**config.mk**
```make
export PLATFORM = ihp-sg13g2
export DESIGN_NAME = prodsum_batch_seq
export DESIGN_NICKNAME = d
export VERILOG_FILES = /design/src/rtl/prodsum_batch_seq.sv
export SDC_FILE = /design/constraint.sdc
export NUM_CORES = 1
export LEC_CHECK = 0
export BUFFER_PORTS_ARGS = -buffer_cell sg13g2_buf_4
export CELL_PAD_IN_SITES_DETAIL_PLACEMENT = 1
export CELL_PAD_IN_SITES_GLOBAL_PLACEMENT = 2
export CORE_AREA = 18 18 201 204
export CTS_CLUSTER_DIAMETER = 30
export DETAILED_ROUTE_END_ITERATION = 10
export DIE_AREA = 0 0 219 222
export PLACE_DENSITY = 0.53
export SLEW_MARGIN = 10
export SYNTH_ARGS = -nofsm -noshare
export SYNTH_HDL_FRONTEND = slang
export SYNTH_SLANG_ARGS = --single-unit
```
**constraint.sdc**
```tcl
create_clock -name s_clk -period 2.4 [get_ports s_clk]
set_input_delay 0.12 -clock s_clk [delete_from_list [all_inputs] [get_ports s_clk]]
set_output_delay 0.12 -clock s_clk [all_outputs]
set_load 0.01 [all_outputs]
```
**src/rtl/prodsum_batch_seq.sv**
```systemverilog
// Batch/product read sequencer: walks the LUT contiguously for num_bats x num_prods
// products, then drains the per-batch results and reports completion.
module prodsum_batch_seq #(
   parameter int ADR_W     = 10,
   parameter int CNT_W     = 10,
   parameter int DRAIN_CYC = 64
) (
   input  logic             s_clk,
   input  logic             reset_in,
   input  logic             start,
   input  logic             abort,
   input  logic             stall,
   input  logic [CNT_W-1:0] num_bats,
   input  logic [CNT_W-1:0] num_prods,
   input  logic             res_valid,
   output logic [ADR_W-1:0] data_lut_adr,
   output logic             datavalid_out,
   output logic             clear_ena,
   output logic             trunc_ena,
   output logic             busy,
   output logic             done,
   output logic             timeout,
   output logic             overrun,
   output logic [CNT_W-1:0] res_count
);

   localparam int DC_W = $clog2(DRAIN_CYC) + 1;

   typedef enum logic [1:0] {IDLE, ISSUE, DRAIN, FIN} state_t;

   state_t           state, state_nxt;
   logic [CNT_W-1:0] nb, np, b, p, res_nxt;
   logic [DC_W-1:0]  dcnt;
   logic             accept, issue, last_p, last_b;
   logic             res_en, res_ovf, drain_ok, drain_exp;

   always_comb begin
      accept    = (state == IDLE) && start && !abort;
      issue     = (state == ISSUE) && !stall;
      last_p    = (p == np - CNT_W'(1));
      last_b    = (b == nb - CNT_W'(1));
      res_en    = res_valid && (state != IDLE);
      res_ovf   = res_en && (res_count == nb);
      res_nxt   = (res_en && !res_ovf) ? res_count + CNT_W'(1) : res_count;
      // a result landing this cycle counts toward the drain exit
      drain_ok  = (res_nxt == nb);
      drain_exp = (dcnt == DC_W'(DRAIN_CYC - 1));
      state_nxt = state;
      unique case (state)
         IDLE:  if (accept)
                   state_nxt = (num_bats == '0 || num_prods == '0) ? FIN : ISSUE;
         ISSUE: if (issue && last_p && last_b) state_nxt = DRAIN;
         DRAIN: if (drain_ok || drain_exp) state_nxt = FIN;
         FIN:   state_nxt = IDLE;
         default: state_nxt = IDLE;
      endcase
      if (abort) state_nxt = IDLE;
   end

   always_ff @(posedge s_clk) begin
      if (!reset_in) begin
         state         <= IDLE;
         nb            <= '0;
         np            <= '0;
         b             <= '0;
         p             <= '0;
         dcnt          <= '0;
         data_lut_adr  <= '0;
         datavalid_out <= 1'b0;
         clear_ena     <= 1'b0;
         trunc_ena     <= 1'b0;
         timeout       <= 1'b0;
         overrun       <= 1'b0;
         res_count     <= '0;
      end else begin
         state         <= state_nxt;
         datavalid_out <= issue && !abort;
         clear_ena     <= issue && !abort && (p == '0);
         trunc_ena     <= issue && !abort && last_p;
         dcnt          <= (state == DRAIN) ? dcnt + DC_W'(1) : '0;
         if (accept) begin
            nb           <= num_bats;
            np           <= num_prods;
            b            <= '0;
            p            <= '0;
            data_lut_adr <= '0;
            res_count    <= '0;
            timeout      <= 1'b0;
            overrun      <= 1'b0;
         end else begin
            res_count <= res_nxt;
            if (res_ovf) overrun <= 1'b1;
            if (state == DRAIN && !drain_ok && drain_exp && !abort) timeout <= 1'b1;
            if (issue) begin
               data_lut_adr <= data_lut_adr + ADR_W'(1);
               if (last_p) begin
                  p <= '0;
                  b <= b + CNT_W'(1);
               end else begin
                  p <= p + CNT_W'(1);
               end
            end
         end
      end
   end

   assign busy = (state != IDLE);
   assign done = (state == FIN) && !abort;

endmodule

```
**ihp-sg13g2_excerpts/config.mk**
```make
# From ihp-sg13g2/config.mk (excerpt)
# A value set with ?= is a default, which the design's own settings replace.
export DONT_USE_CELLS += \
sg13g2_lgcp_1 \
sg13g2_sighold \
sg13g2_slgcp_1 \
sg13g2_dfrbp_2
export IO_PLACER_V ?= Metal2
export IO_PLACER_H ?= Metal3
export MIN_ROUTING_LAYER    ?= Metal2
export MAX_ROUTING_LAYER    ?= Metal5
```
**ihp-sg13g2_excerpts/tech.lef**
```lef
# From ihp-sg13g2/lef/sg13g2_tech.lef (excerpt)
LAYER Metal2
  TYPE ROUTING ;
  DIRECTION VERTICAL ;
  PITCH 0.48 ;
  WIDTH 0.20 ;
END Metal2
LAYER Metal3
  TYPE ROUTING ;
  DIRECTION HORIZONTAL ;
  PITCH 0.42 ;
  WIDTH 0.20 ;
END Metal3
LAYER Metal4
  TYPE ROUTING ;
  DIRECTION VERTICAL ;
  PITCH 0.48 ;
  WIDTH 0.20 ;
END Metal4
LAYER Metal5
  TYPE ROUTING ;
  DIRECTION HORIZONTAL ;
  PITCH 0.42 ;
  WIDTH 0.20 ;
END Metal5
# From ihp-sg13g2/lef/sg13g2_stdcell.lef (excerpt)
SITE CoreSite
  CLASS CORE ;
  SIZE 0.48 BY 3.78 ;
END CoreSite
```
**ihp-sg13g2_excerpts/setRC.tcl**
```tcl
# From ihp-sg13g2/setRC.tcl (excerpt)
# kohm/um and pF/um, for estimates until the routed wires are extracted.
set_layer_rc -layer Metal2 -resistance 2.53519E-03 -capacitance 1.69121E-04
set_layer_rc -layer Metal3 -resistance 1.54329E-03 -capacitance 1.82832E-04
set_layer_rc -layer Metal4 -resistance 6.31424E-04 -capacitance 1.66454E-04
set_layer_rc -layer Metal5 -resistance 6.84051E-04 -capacitance 8.57431E-05
set_wire_rc -signal -resistance 2.07259E-03 -capacitance 1.73072E-04
set_wire_rc -clock -resistance 2.48603E-03 -capacitance 1.44812E-04
```
**ihp-sg13g2_excerpts/cells.lib**
```liberty
/* Parts of the Liberty data used for synthesis and timing (excerpt, values as in the source). It
   holds, for a selection of cell families, the type with the most instances after synthesis of run
   1. It also covers part of the worst setup path after synthesis of run 1. Delay tables are given
   for some arcs of that path, cut to the rows and columns near its slews and loads. Where several
   tables fit an arc's edges, the slowest sets its delay; tables that set no delay on this path are
   left out. Everything else is left out. */
/* ihp-sg13g2/lib/sg13g2_stdcell_typ_1p20V_25C.lib */
library (sg13g2_stdcell_typ_1p20V_25C) {
  delay_model : table_lookup;
  capacitive_load_unit (1,pf);
  leakage_power_unit : "1pW";
  time_unit : "1ns";
  voltage_unit : "1V";
  nom_temperature : 25;
  nom_voltage : 1.2;
  operating_conditions (sg13g2_stdcell_typ_1p20V_25C) {
    process : 1;
    temperature : 25;
    voltage : 1.2;
  }
  lu_table_template (TIMING_DELAY_7x7ds1) {
    variable_1 : input_net_transition;
    variable_2 : total_output_net_capacitance;
  }
  cell (sg13g2_a221oi_1) {
    area : 14.5152;
    pin (Y) {
      direction : "output";
      function : "!((A1*A2)+(B1*B2)+C1)";
      timing () {
        related_pin : "C1";
        timing_sense : negative_unate;
        timing_type : combinational;
        when : "(!A1 * !A2 * B1 * !B2)";
        cell_fall (TIMING_DELAY_7x7ds1) {
          index_1 ("0.0186, 0.0966, 0.174");
          index_2 ("0.001, 0.0234");
          values ( \
            "0.0251661, 0.0766591", \
            "0.0502462, 0.123242", \
            "0.0637931, 0.158347" \
          );
        }
      }
    }
    pin (A1) {
      direction : "input";
      capacitance : 0.00296655;
    }
    pin (A2) {
      direction : "input";
      capacitance : 0.00300247;
    }
    pin (B1) {
      direction : "input";
      capacitance : 0.00292453;
    }
    pin (B2) {
      direction : "input";
      capacitance : 0.00302059;
    }
    pin (C1) {
      direction : "input";
      capacitance : 0.0028559;
    }
  }
  cell (sg13g2_buf_1) {
    area : 7.2576;
    cell_leakage_power : 110.317;
    pin (X) {
      direction : "output";
      function : "A";
    }
    pin (A) {
      direction : "input";
      capacitance : 0.00226339;
    }
  }
  cell (sg13g2_buf_8) {
    area : 23.5872;
    pin (X) {
      direction : "output";
      function : "A";
      timing () {
        related_pin : "A";
        timing_sense : positive_unate;
        timing_type : combinational;
        cell_fall (TIMING_DELAY_7x7ds1) {
          index_1 ("0.0186, 0.0966");
          index_2 ("0.001, 0.1872");
          values ( \
            "0.0630408, 0.128584", \
            "0.100198, 0.166951" \
          );
        }
      }
    }
    pin (A) {
      direction : "input";
      capacitance : 0.00856578;
    }
  }
  cell (sg13g2_dfrbpq_1) {
    area : 48.9888;
    cell_leakage_power : 510.516;
    pin (Q) {
      direction : "output";
      function : "IQ";
      timing () {
        related_pin : "CLK";
        timing_sense : non_unate;
        timing_type : rising_edge;
        cell_fall (TIMING_DELAY_7x7ds1) {
          index_1 ("0.0186, 0.0966");
          index_2 ("0.001, 0.0234");
          values ( \
            "0.154285, 0.209118", \
            "0.191894, 0.246853" \
          );
        }
      }
    }
    pin (CLK) {
      direction : "input";
      capacitance : 0.00276968;
    }
    pin (D) {
      direction : "input";
      capacitance : 0.00141962;
    }
    pin (RESET_B) {
      direction : "input";
      capacitance : 0.00508666;
    }
    ff (IQ,IQN) {
      clear : "RESET_B'";
      clocked_on : "CLK";
      next_state : "D";
    }
  }
  cell (sg13g2_mux2_1) {
    area : 18.144;
    cell_leakage_power : 246.339;
    pin (X) {
      direction : "output";
      function : "(!S*A0)+(S*A1)";
      timing () {
        related_pin : "S";
        timing_sense : negative_unate;
        timing_type : combinational;
        when : "(A0 * !A1)";
        cell_rise (TIMING_DELAY_7x7ds1) {
          index_1 ("0.0966, 0.174, 0.3294");
          index_2 ("0.001, 0.0234, 0.039");
          values ( \
            "0.148863, 0.218209, 0.261906", \
            "0.169573, 0.238893, 0.282511", \
            "0.198968, 0.268352, 0.312032" \
          );
        }
      }
    }
    pin (A0) {
      direction : "input";
      capacitance : 0.00278055;
    }
    pin (A1) {
      direction : "input";
      capacitance : 0.00288461;
    }
    pin (S) {
      direction : "input";
      capacitance : 0.00505031;
    }
  }
  cell (sg13g2_nor2_1) {
    area : 7.2576;
    cell_leakage_power : 82.9235;
    pin (Y) {
      direction : "output";
      function : "!(A+B)";
    }
    pin (A) {
      direction : "input";
      capacitance : 0.00304068;
    }
    pin (B) {
      direction : "input";
      capacitance : 0.00291906;
    }
  }
  cell (sg13g2_nor4_2) {
    area : 21.7728;
    pin (Y) {
      direction : "output";
      function : "!(A+B+C+D)";
      timing () {
        related_pin : "B";
        timing_sense : negative_unate;
        timing_type : combinational;
        cell_rise (TIMING_DELAY_7x7ds1) {
          index_1 ("0.0186, 0.0966");
          index_2 ("0.001, 0.0468, 0.078");
          values ( \
            "0.106402, 0.381209, 0.565723", \
            "0.131772, 0.407908, 0.592791" \
          );
        }
      }
    }
    pin (A) {
      direction : "input";
      capacitance : 0.00575888;
    }
    pin (B) {
      direction : "input";
      capacitance : 0.00571716;
    }
    pin (C) {
      direction : "input";
      capacitance : 0.00567206;
    }
    pin (D) {
      direction : "input";
      capacitance : 0.00553397;
    }
  }
  cell (sg13g2_or4_1) {
    area : 14.5152;
    pin (X) {
      direction : "output";
      function : "(A+B+C+D)";
      timing () {
        related_pin : "B";
        timing_sense : positive_unate;
        timing_type : combinational;
        cell_fall (TIMING_DELAY_7x7ds1) {
          index_1 ("0.0186, 0.0966, 0.174");
          index_2 ("0.001, 0.0234");
          values ( \
            "0.181325, 0.268258", \
            "0.207851, 0.294941", \
            "0.227657, 0.315357" \
          );
        }
      }
    }
    pin (A) {
      direction : "input";
      capacitance : 0.00258785;
    }
    pin (B) {
      direction : "input";
      capacitance : 0.00249715;
    }
    pin (C) {
      direction : "input";
      capacitance : 0.00246439;
    }
    pin (D) {
      direction : "input";
      capacitance : 0.00238229;
    }
  }
  cell (sg13g2_xnor2_1) {
    area : 14.5152;
    cell_leakage_power : 194.767;
    pin (Y) {
      direction : "output";
      function : "!(A^B)";
    }
    pin (A) {
      direction : "input";
      capacitance : 0.00562179;
    }
    pin (B) {
      direction : "input";
      capacitance : 0.00508831;
    }
  }
}
```
* Cells and area after synthesis of run 1, for the excerpt's cell types
** Instances and area
- dfrbpq_1 :: count 74, area 3625.2 µm²
- nor2_1 :: count 71, area 515.3 µm²
- xnor2_1 :: count 39, area 566.1 µm²
- buf_1 :: count 30, area 217.7 µm²
- mux2_1 :: count 28, area 508.0 µm²
- a221oi_1 :: count 5, area 72.6 µm²
- or4_1 :: count 3, area 43.5 µm²
- nor4_2 :: count 2, area 43.5 µm²
- buf_8 :: count 1, area 23.6 µm²
- other types (23) :: count 260, area 2605.4 µm²
- total :: count 513, area 8220.9 µm²

* Slew, load and delay along the worst setup path after synthesis of run 1
Ideal clock, no wire load.
** Start of the path
- Path kind :: reg2reg
- Clock arrival at the launching flip-flop :: 0.0000 ns
** Arc by arc
- dfrbpq_1 :: arc CLK -> Q, edge in and out rise -> fall, slew at the input 0.0000 ns, fanout 1, load capacitance 0.0084 pF, cell delay 0.1635 ns, arrival at the output 0.1635 ns
- buf_8 :: arc A -> X, edge in and out fall -> fall, slew at the input 0.0358 ns, fanout 7, load capacitance 0.0188 pF, cell delay 0.0775 ns, arrival at the output 0.2410 ns
- or4_1 :: arc B -> X, edge in and out fall -> fall, slew at the input 0.0232 ns, fanout 1, load capacitance 0.0036 pF, cell delay 0.1928 ns, arrival at the output 0.4338 ns
- buf_4 :: arc A -> X, edge in and out fall -> fall, slew at the input 0.0438 ns, fanout 5, load capacitance 0.0197 pF, cell delay 0.0876 ns, arrival at the output 0.5214 ns
- nor4_1 :: arc A -> Y, edge in and out fall -> rise, slew at the input 0.0308 ns, fanout 1, load capacitance 0.0029 pF, cell delay 0.1428 ns, arrival at the output 0.6642 ns
- a221oi_1 :: arc C1 -> Y, edge in and out rise -> fall, slew at the input 0.1156 ns, fanout 2, load capacitance 0.0050 pF, cell delay 0.0675 ns, arrival at the output 0.7317 ns
- or3_1 :: arc B -> X, edge in and out fall -> fall, slew at the input 0.0868 ns, fanout 1, load capacitance 0.0036 pF, cell delay 0.1613 ns, arrival at the output 0.8930 ns
- buf_4 :: arc A -> X, edge in and out fall -> fall, slew at the input 0.0362 ns, fanout 7, load capacitance 0.0228 pF, cell delay 0.0860 ns, arrival at the output 0.9790 ns
- nor4_2 :: arc B -> Y, edge in and out fall -> rise, slew at the input 0.0328 ns, fanout 7, load capacitance 0.0231 pF, cell delay 0.2438 ns, arrival at the output 1.2228 ns
- nand4_1 :: arc D -> Y, edge in and out rise -> fall, slew at the input 0.2550 ns, fanout 1, load capacitance 0.0050 pF, cell delay 0.1748 ns, arrival at the output 1.3976 ns
- mux2_1 :: arc S -> X, edge in and out fall -> rise, slew at the input 0.1068 ns, fanout 1, load capacitance 0.0014 pF, cell delay 0.1528 ns, arrival at the output 1.5505 ns
** At the end point
- Data arrival time :: 1.5505 ns
- Data required time :: 2.2823 ns
- Slack :: 0.7318 ns

==> results of run 1 <==
==> cell type report <==
cell class | count | area, sq um | share of cell area (%)
multi-input combinational | 376 | 4130 | 40.7
sequential | 74 | 3630 | 35.8
timing repair buffer | 77 | 945 | 9.32
clock buffer | 17 | 749 | 7.39
tie | 74 | 537 | 5.30
inverter | 22 | 120 | 1.18
clock inverter | 6 | 32.7 | 0.322
==> sequential cells by signal, summed over array words and instances, names as in the netlist, 2 cells and up <==
register,cells
data_lut_adr,10
b,10
nb,10
np,10
res_count,10
dcnt,7
p,10
state,2
==> critical path, stage by stage, from the launching register on <==
cell and delay [ns]:
dfrbpq_1 0.22, or4_1 0.30, xnor2_1 0.13, nor3_1 0.12
nand4_1 0.12, buf_1 0.16, nor4_2 0.37, nand4_1 0.21
mux2_1 0.16
==> power by group <==
part | internal (uW) | total (uW) | switching [uW]
Sequential | 1690 | 1710 | 16.0
Combinational | 102 | 218 | 116
Clock | 1000 | 1450 | 442
Total | 2800 | 3370 | 574
==> cells by family after synthesis <==
group	share of synthesized area [%]
AO/OA/AOI/OAI	4.48
XOR/XNOR	12.5
flip-flops	44.1
buffers and inverters	5.58
multiplexers	6.18
other	0.0883
AND/OR/NAND/NOR	27.0
==> per-layer routing <==
metal | share of wire [%] | up-vias | global-route usage [%]
Metal1 | - | 1962 | -
Metal2 | 53 | 1570 | 12.5
Metal3 | 46 | 23 | 8.53
Metal4 | 0.55 | 4 | 0
Metal5 | 0.25 | - | 0
==> stage by stage <==
step	worst slack, ns	hold slack (ns)	total power, uW	instances	cell area, sq um
floorplan	0.732	0.266	1870	586	8750
global placement	0.541	0.288	1940	622	9340
detailed placement	0.466	0.282	1940	622	9340
CTS	0.452	0.0687	3420	646	10100
global route	0.253	0.0494	3500	646	10100
finish	0.484	0.0871	3370	646	10100
==> cell usage after synthesis <==
library cell / n
nor2b_1: 12
nor2_1: 71
buf_1: 30
a22oi_1: 3
buf_4: 3
a21oi_1: 10
nand2b_1: 3
xor2_1: 32
nand4_1: 10
nand3_1: 27
tiehi: 1
nand2_1: 26
or4_1: 3
nor4_2: 2
nor3_1: 8
nor4_1: 16
or3_1: 6
dfrbpq_1: 74
or2_1: 9
and2_1: 28
and3_1: 5
xnor2_1: 39
buf_8: 1
o21ai_1: 12
buf_2: 6
nor3_2: 1
nand3b_1: 8
and4_1: 7
a221oi_1: 5
a21o_1: 5
mux2_1: 28
inv_1: 22
==> worst paths after layout <==
check                           cells after the start       to
worst min-delay path                                3    np[0]
worst min register to register                      2  overrun
worst max-delay path                                8     b[8]
worst max register to register                      8     b[8]
==> results.toml, run 1 <==
[global_routing]
overflow = 0
grt_max_degree = 17
antenna_found_initial = 0
grtUsageTotal_pct = 5.15
grt_pass1_wl_mm = 27.6
grt_pass1_vias = 3908

[finish]
layout_common_cells = "dfrbpq_1 (74), tiehi (74), nor2_1 (71)"
fillCellCount = 2396
final_nets = 668
areaGrowthSynthToFinish_pct = 23.3
drive_above_1_share_pct = 11.1
num_antenna_cells = 0
fin_util_pct = 30.6

[cts]
clock_path_buffers = 2
clk_pin_slew_ns = 0.03
tritoncts = "done"
clock_sinks = 74
h-tree-depth = 4
cts_hold_buffers = 1
post-cts-setup-buffer-count = 0
cts_buffers = 17
clkLatencyLatePin_ns = 0.30
cts_root_buffer = "buf_8"
cts_resized = 0

[floorplan]
well_tap_count = 0
start_util_pct = 24.8
die_w_microns = 219
die_y_microns = 222
core-area_sq_mm = 0.0331
io_pins = 53
dieArea_sq_mm = 0.0486
rows = 48

[drt]
routed_wl_mm = 17.8
num_vias = 3559
detail-route-antenna-nets = 0
routed-wl-metal4_microns = 98
drt-metal2-wl_mm = 9.46
drt_iter0_drc = 113
drt-pass1-iter-count = 4
via_per_inst = 5.51
wl_per_cell_microns = 27.6
wl_metal3_mm = 8.22
drc_errors = 0

[timing]
fin_skew_ns = 0.00456
tns_ns = 0
setup_viol = 0
finalHoldViolCount = 0
worst_slew_pin_slew_ns = 0.425
rsz0062_at_grt = "no"
finalMaxSlewViolations = 0
clock.fmax_mhz = 522
finalCriticalPeriod_ns = 1.92
min_period_over_period_pct = 79.8
maxSlewHeadroom_pct = 83.1
fanout_violations = 1

[critical_path]
r2r_start = "np[0]"
critPathKind = "reg2reg"
cp_max_fo = 8
rrSetupSlack_ns = 0.48
worstSetupStartpoint = "np[0]"
critical_path.endpoint_type = "register"
cp-start-kind = "register"
worstPathRequired_ns = 2.58
crit_arrival_ns = 2.10

[flow_run]
drv_cap = 0

[synthesis]
netlist_area_sq_mm = 0.00822
ys_seq_elements = 74
synth.area.top_cells = "dfrbpq_1 (44%), xnor2_1 (6.9%), nor2_1 (6.3%)"
syn_inst = 513
seq_area_frac_synth_pct = 44.1
yosysTopAreaCellShare_pct = 44.1
synth_cell_types = 32
syn_avg_cell_area_sq_um = 16.0
yosys_warnings = 1
synth_top_area_cell = "dfrbpq_1"

[power]
powerDensity_mw_per_mm2 = 333
ir_worst_vdd_uv = 2870
leakagePower_uw = 1.43

[place]
gp_congestion = 0.513
port_buffers = 52
dp_hpwl_mm = 14.2

[min_path]
hold_path_startpoint = "num_prods[0]"
worstHoldPathType = "in2reg"

[run_status]
failed_checks = "fanout limit"
outcome = "finished, violations left"
(Power assumes the default switching activity.)
==> inputs of run 2 (changes only) <==
==> constraint.sdc (replaced) <==
create_clock -name s_clk -period 1.9 [get_ports s_clk]
set_input_delay 0.095 -clock s_clk [delete_from_list [all_inputs] [get_ports s_clk]]
set_output_delay 0.095 -clock s_clk [all_outputs]
set_load 0.01 [all_outputs]
==> run 2 against run 1 <==
  * Global-route usage up 0.050 points
  * The run still ends with fanout limit unresolved
  * Combinational power up 33%
  * Clock skew up 0.011 ns
  * Sequential power up 26%
  * Critical path type unchanged
  * Clock power up 26%
  * Power up 27%
  * Via count up 1.8%
==> results.toml, run 2 (synthesis results as in run 1) <==
[drt]
routed-wl-metal4_microns = 150
routed_wl_mm = 17.8
drt-metal2-wl_mm = 9.64
drc_errors = 0
detail-route-antenna-nets = 0
num_vias = 3624
wl_per_cell_microns = 27.1
drt-pass1-iter-count = 4
via_per_inst = 5.50
wl_metal3_mm = 8.05
drt_iter0_drc = 140

[finish]
finalInstanceArea_sq_mm = 0.0103
num_antenna_cells = 0
drive_above_1_share_pct = 12.4
final_nets = 681
areaGrowthSynthToFinish_pct = 25.2
layout_common_cells = "dfrbpq_1 (74), tiehi (74), nor2_1 (71)"

[critical_path]
cp-start-kind = "register"
critical_path.endpoint_type = "register"
r2r_start = "np[2]"
rrSetupSlack_ns = 0.20
rr_worst_depth = 8
worstPathRequired_ns = 2.08
critPathKind = "reg2reg"
cp_max_fo = 7
crit_arrival_ns = 1.87
r2r_end = "b[8]"

[timing]
min_period_over_period_pct = 89.3
finalMaxSlewViolations = 0
worst_slew_pin_slew_ns = 0.318
setup_viol = 0
finalHoldViolCount = 0
rsz0062_at_grt = "no"
maxSlewHeadroom_pct = 87.3
finalCriticalPeriod_ns = 1.70
tns_ns = 0
fanout_violations = 1
clock.fmax_mhz = 589
fin_skew_ns = 0.0155

[place]
placed_cell_area_sq_mm = 0.00947
port_buffers = 52
gp_congestion = 0.516
dp_hpwl_mm = 14.5

[power]
power_uw = 4280
powerDensity_mw_per_mm2 = 416
ir_worst_vdd_uv = 12800
leakagePower_uw = 1.42

[cts]
cts_buffers = 17
clock_path_buffers = 2
tritoncts = "done"
cts_root_buffer = "buf_8"
clk_pin_slew_ns = 0.03
h-tree-depth = 4
clkLatencyLatePin_ns = 0.31
clock_sinks = 74

[min_path]
worstHoldPathType = "in2reg"
holdPathStages = 4
min_to = "timeout"
hold_path_startpoint = "abort"

[floorplan]
die_y_microns = 222
io_pins = 53
start_util_pct = 24.8
rows = 48
core-area_sq_mm = 0.0331
well_tap_count = 0
dieArea_sq_mm = 0.0486
die_w_microns = 219

[global_routing]
antenna_found_initial = 0
grt_pass1_wl_mm = 28.2
grt_max_degree = 17
overflow = 0
grt_pass1_vias = 4063
grtUsageTotal_pct = 5.20

[run_status]
failed_checks = "fanout limit"
outcome = "finished, violations left"

[flow_run]
drv_cap = 0
==> run 2: cell types whose count changed in the layout (fill, tap and decap cells not counted), sizes merged <==
cell / delta
buf: +14
dlygate4sd3: -1
==> run 2: metrics by stage <==
stage	hold slack [ns]	util (%)	setup WS, ns	instances
4_1_cts	0.0314	31.0	0.121	658
3_3_place_gp	0.281	28.6	0.199	635
2_1_floorplan	0.228	-	0.232	586
6_report	0.0498	31.1	0.203	659
3_5_place_dp	0.284	28.6	0.143	635
5_1_grt	0.00616	31.1	0.00250	659
==> run 2: worst max-delay path: stages, from the launching register on <==
cell and delay, ns:
dfrbpq_1 0.22, or4_1 0.25, nor4_1 0.18, a221oi_1 0.08
or3_1 0.23, nor4_2 0.19, buf_1 0.14, nand4_1 0.14
mux2_1 0.16
==> run 2: where the power goes <==
part	switching, uW	internal (uW)	total (uW)
sequential	18.9	2140	2160
combinational	151	139	291
clock	560	1270	1830
==> run 2: metal layers <==
| layer | GRT usage [%] | part of all wire (%) | up-vias |
|---|---|---|---|
| Metal5 | 0 | 0 | - |
| Metal4 | 0.110 | 0.84 | 0 |
| Metal2 | 12.7 | 54 | 1600 |
| Metal1 | - | - | 1995 |
| Metal3 | 8.46 | 45 | 29 |
==> run 2: what timing repair did <==
action,CTS,global route
endpoints found under the hold margin,0,0
setup buffers,0,1
hold buffers,0,0
gates resized for setup,0,4
setup endpoints to repair,0,4
==> run 2: how the worst max path moves through the flow <==
stage / from / endpoint / cells past startpoint
4_1_cts: np[3] / b[6] / 8
5_1_grt: np[3] / b[8] / 8
6_report: np[2] / b[8] / 8
3_3_place_gp: np[3] / b[6] / 8
2_1_floorplan: np[0] / b[8] / 10
3_5_place_dp: np[3] / b[6] / 8
==> run 2: final cells by class <==
class / count / area (sq um)
clock buffers: 17 / 749
fillers: 2398 / 22800
inverters: 22 / 120
tie cells: 74 / 537
flip-flops and latches: 74 / 3630
clock inverters: 6 / 32.7
multi-input cells: 376 / 4160
repair buffers: 90 / 1060
==> inputs of run 3 (changes only) <==
--- a/config.mk
+++ b/config.mk
@@ -5,14 +5,16 @@
 export SDC_FILE = /design/constraint.sdc
 export NUM_CORES = 1
 export LEC_CHECK = 0
+export ABC_AREA = 1
 export BUFFER_PORTS_ARGS = -buffer_cell sg13g2_buf_4
 export CELL_PAD_IN_SITES_DETAIL_PLACEMENT = 1
 export CELL_PAD_IN_SITES_GLOBAL_PLACEMENT = 2
-export CORE_AREA = 18 18 201 204
+export CORE_AREA = 18 18 192 195
 export CTS_CLUSTER_DIAMETER = 30
 export DETAILED_ROUTE_END_ITERATION = 10
-export DIE_AREA = 0 0 219 222
-export PLACE_DENSITY = 0.53
+export DIE_AREA = 0 0 210 213
+export GPL_ROUTABILITY_DRIVEN = 0
+export PLACE_DENSITY = 0.55
 export SLEW_MARGIN = 10
 export SYNTH_ARGS = -nofsm -noshare
 export SYNTH_HDL_FRONTEND = slang
==> run 3 against run 2 <==
  * The run ends with fanout limit, setup timing unresolved
  * First-iteration DRC count down 9.3%
  * Cell count grew 13%
  * Hold slack worse by 0.038 ns
  * Critical path type unchanged
  * Sequential share of layout area is 0.29 points lower
  * Synthesized cell count shrank 1.2%
  * Largest cell class is now flip-flops and latches
==> results.toml, run 3 <==
[critical_path]
critical_path.endpoint_type = "register"
cp-start-kind = "register"
crit_arrival_ns = 2.10
worstPathRequired_ns = 2.09
rrSetupSlack_ns = -0.02
cp_max_fo = 3
critPathKind = "reg2reg"

[synthesis]
synth_top_area_cell = "dfrbpq_1"
synth.cells.most_frequent = "dfrbpq_1 (74), inv_1 (65), nor2_1 (65), nand2_1 (60), xnor2_1 (47)"
yosys_warnings = 1
synth_ff_type = "dfrbpq_1"
synth_cell_types = 31
syn_inst = 507
yosysTopAreaCellShare_pct = 48.5
yosysMostFrequentCell = "dfrbpq_1"
netlist_area_sq_mm = 0.00747
syn_avg_cell_area_sq_um = 14.7
seq_area_frac_synth_pct = 48.5
synth.area.top_cells = "dfrbpq_1 (49%), xnor2_1 (9.1%), nor2_1 (6.3%)"
ys_seq_elements = 74

[floorplan]
rows = 46
core-area_sq_mm = 0.0302
start_util_pct = 24.7
die_w_microns = 210
die_y_microns = 213
io_pins = 53
dieArea_sq_mm = 0.0447
well_tap_count = 0

[timing]
finalMaxSlewViolations = 0
worst_slew_pin_slew_ns = 0.226
fanout_violations = 1
finalCriticalPeriod_ns = 1.92
clock.fmax_mhz = 522
finalHoldViolCount = 0
fin_skew_ns = 0.00777
setup_ws_ns = -0.0160
maxSlewHeadroom_pct = 91.0
rsz0062_at_grt = "yes"
setup_viol = 1
min_period_over_period_pct = 101

[drt]
drc_errors = 0
drt_iter0_drc = 127
routed_wl_mm = 16.6
num_vias = 3710
wl_per_cell_microns = 22.4
detail-route-antenna-nets = 0
via_per_inst = 4.99
drt-pass1-iter-count = 4

[finish]
fin_util_pct = 34.4
drive_above_1_share_pct = 17.1
layout_common_cells = "buf_1 (80), tiehi (74), dfrbpq_1 (69)"
regArea_sq_mm = 0.00363
fin_cells = 744
finalInstanceArea_sq_mm = 0.0104
areaGrowthSynthToFinish_pct = 39.2
fillCellCount = 2222
final_nets = 766
num_antenna_cells = 0
multi_input_area_sq_mm = 0.00342
mostFrequentLayoutCell = "buf_1"

[place]
placed_cell_area_sq_mm = 0.00922
port_buffers = 52
dp_hpwl_mm = 13.3
dp.cells = 696

[global_routing]
grt_pass1_wl_mm = 26.5
grtUsageTotal_pct = 5.25
grt_pass1_vias = 4161
antenna_found_initial = 0
grt_max_degree = 17
overflow = 0

[power]
ir_worst_vdd_uv = 17900
powerDensity_mw_per_mm2 = 422
leakagePower_uw = 1.23

[run_status]
failed_checks = "fanout limit, setup timing"
outcome = "finished, violations left"

[cts]
tritoncts = "done"
cts_buffers = 17
clock_path_buffers = 2
cts_root_buffer = "buf_8"
clock_sinks = 74
clk_pin_slew_ns = 0.03
h-tree-depth = 4
clkLatencyLatePin_ns = 0.30

[min_path]
worstHoldPathType = "in2reg"

[flow_run]
drv_cap = 0
run 3: routing by layer:
metal   part of all wire, %  GRT usage (%)  routed length, microns
Metal3                   45           8.69                    7530
Metal5                    0              0                       0
Metal4                 0.48              0                      80
Metal2                   54           12.8                    9030
run 3: path summary, 6_finish.rpt:
check | start | to | cells after the start
min reg2reg | dcnt[0] | dcnt[0] | 1
max reg2reg | np[0] | state[1] | 16
max | np[0] | state[1] | 16
min | reset_in | nb[7] | 3
run 3: power by group:
part | internal, uW | switching (uW) | total, uW
registers | 2160 | 15.7 | 2170
logic | 173 | 208 | 381
clock network | 1270 | 561 | 1830
total | 3600 | 785 | 4390
run 3: kinds of logic after synthesis:
family | Yosys count | share of synthesized area (%)
buffers and inverters | 81 | 6.53
DFF | 74 | 48.5
other | 1 | 0.0972
and+or+nand+nor | 234 | 26.7
xor gates and xnor gates | 52 | 10.1
AOI/OAI and AO/OA | 65 | 8.04
run 3: layout make-up:
| class | instances | share of cell area (%) |
|---|---|---|
| clock inverters | 6 | 0.314 |
| flip-flops and latches | 74 | 34.9 |
| repair buffers | 152 | 15.5 |
| tie cells | 74 | 5.16 |
| inverters | 70 | 3.93 |
| clock buffers | 17 | 7.21 |
| multi-input cells | 351 | 32.9 |
run 3: per-stage QoR:
| stage | setup WS (ns) | hold WS (ns) | power [uW] | setup TNS (ns) |
|---|---|---|---|---|
| after floorplan | 0.102 | 0.195 | 2410 | 0 |
| after global placement | -0.0496 | 0.257 | 2540 | -0.107 |
| after detailed placement | -0.0754 | 0.262 | 2540 | -0.223 |
| after CTS | -0.0172 | 0.00113 | 4430 | -0.0346 |
| after global routing | -0.158 | 0.0144 | 4560 | -0.960 |
| final | -0.0160 | 0.0122 | 4390 | -0.0160 |
run 3: what timing repair did:
item	in CTS	in global routing
setup buffers	7	9
gates resized for setup	5	27
endpoints found under the setup margin	4	15
hold endpoints to repair	9	0
hold buffers	11	0
pin swaps	7	23
run 3: critical path: stages (launching register included):
cell and delay (ns):
dfrbpq_2 0.19, nor2_2 0.06, nand3_1 0.15, buf_1 0.11
xnor2_1 0.12, xnor2_1 0.13, nor3_2 0.14, nand2_2 0.07
nor2_2 0.05, nand3_1 0.11, nor2_2 0.13, buf_2 0.12
nand2_2 0.05, a22oi_1 0.14, nand2_2 0.10, o21ai_1 0.10
inv_1 0.04
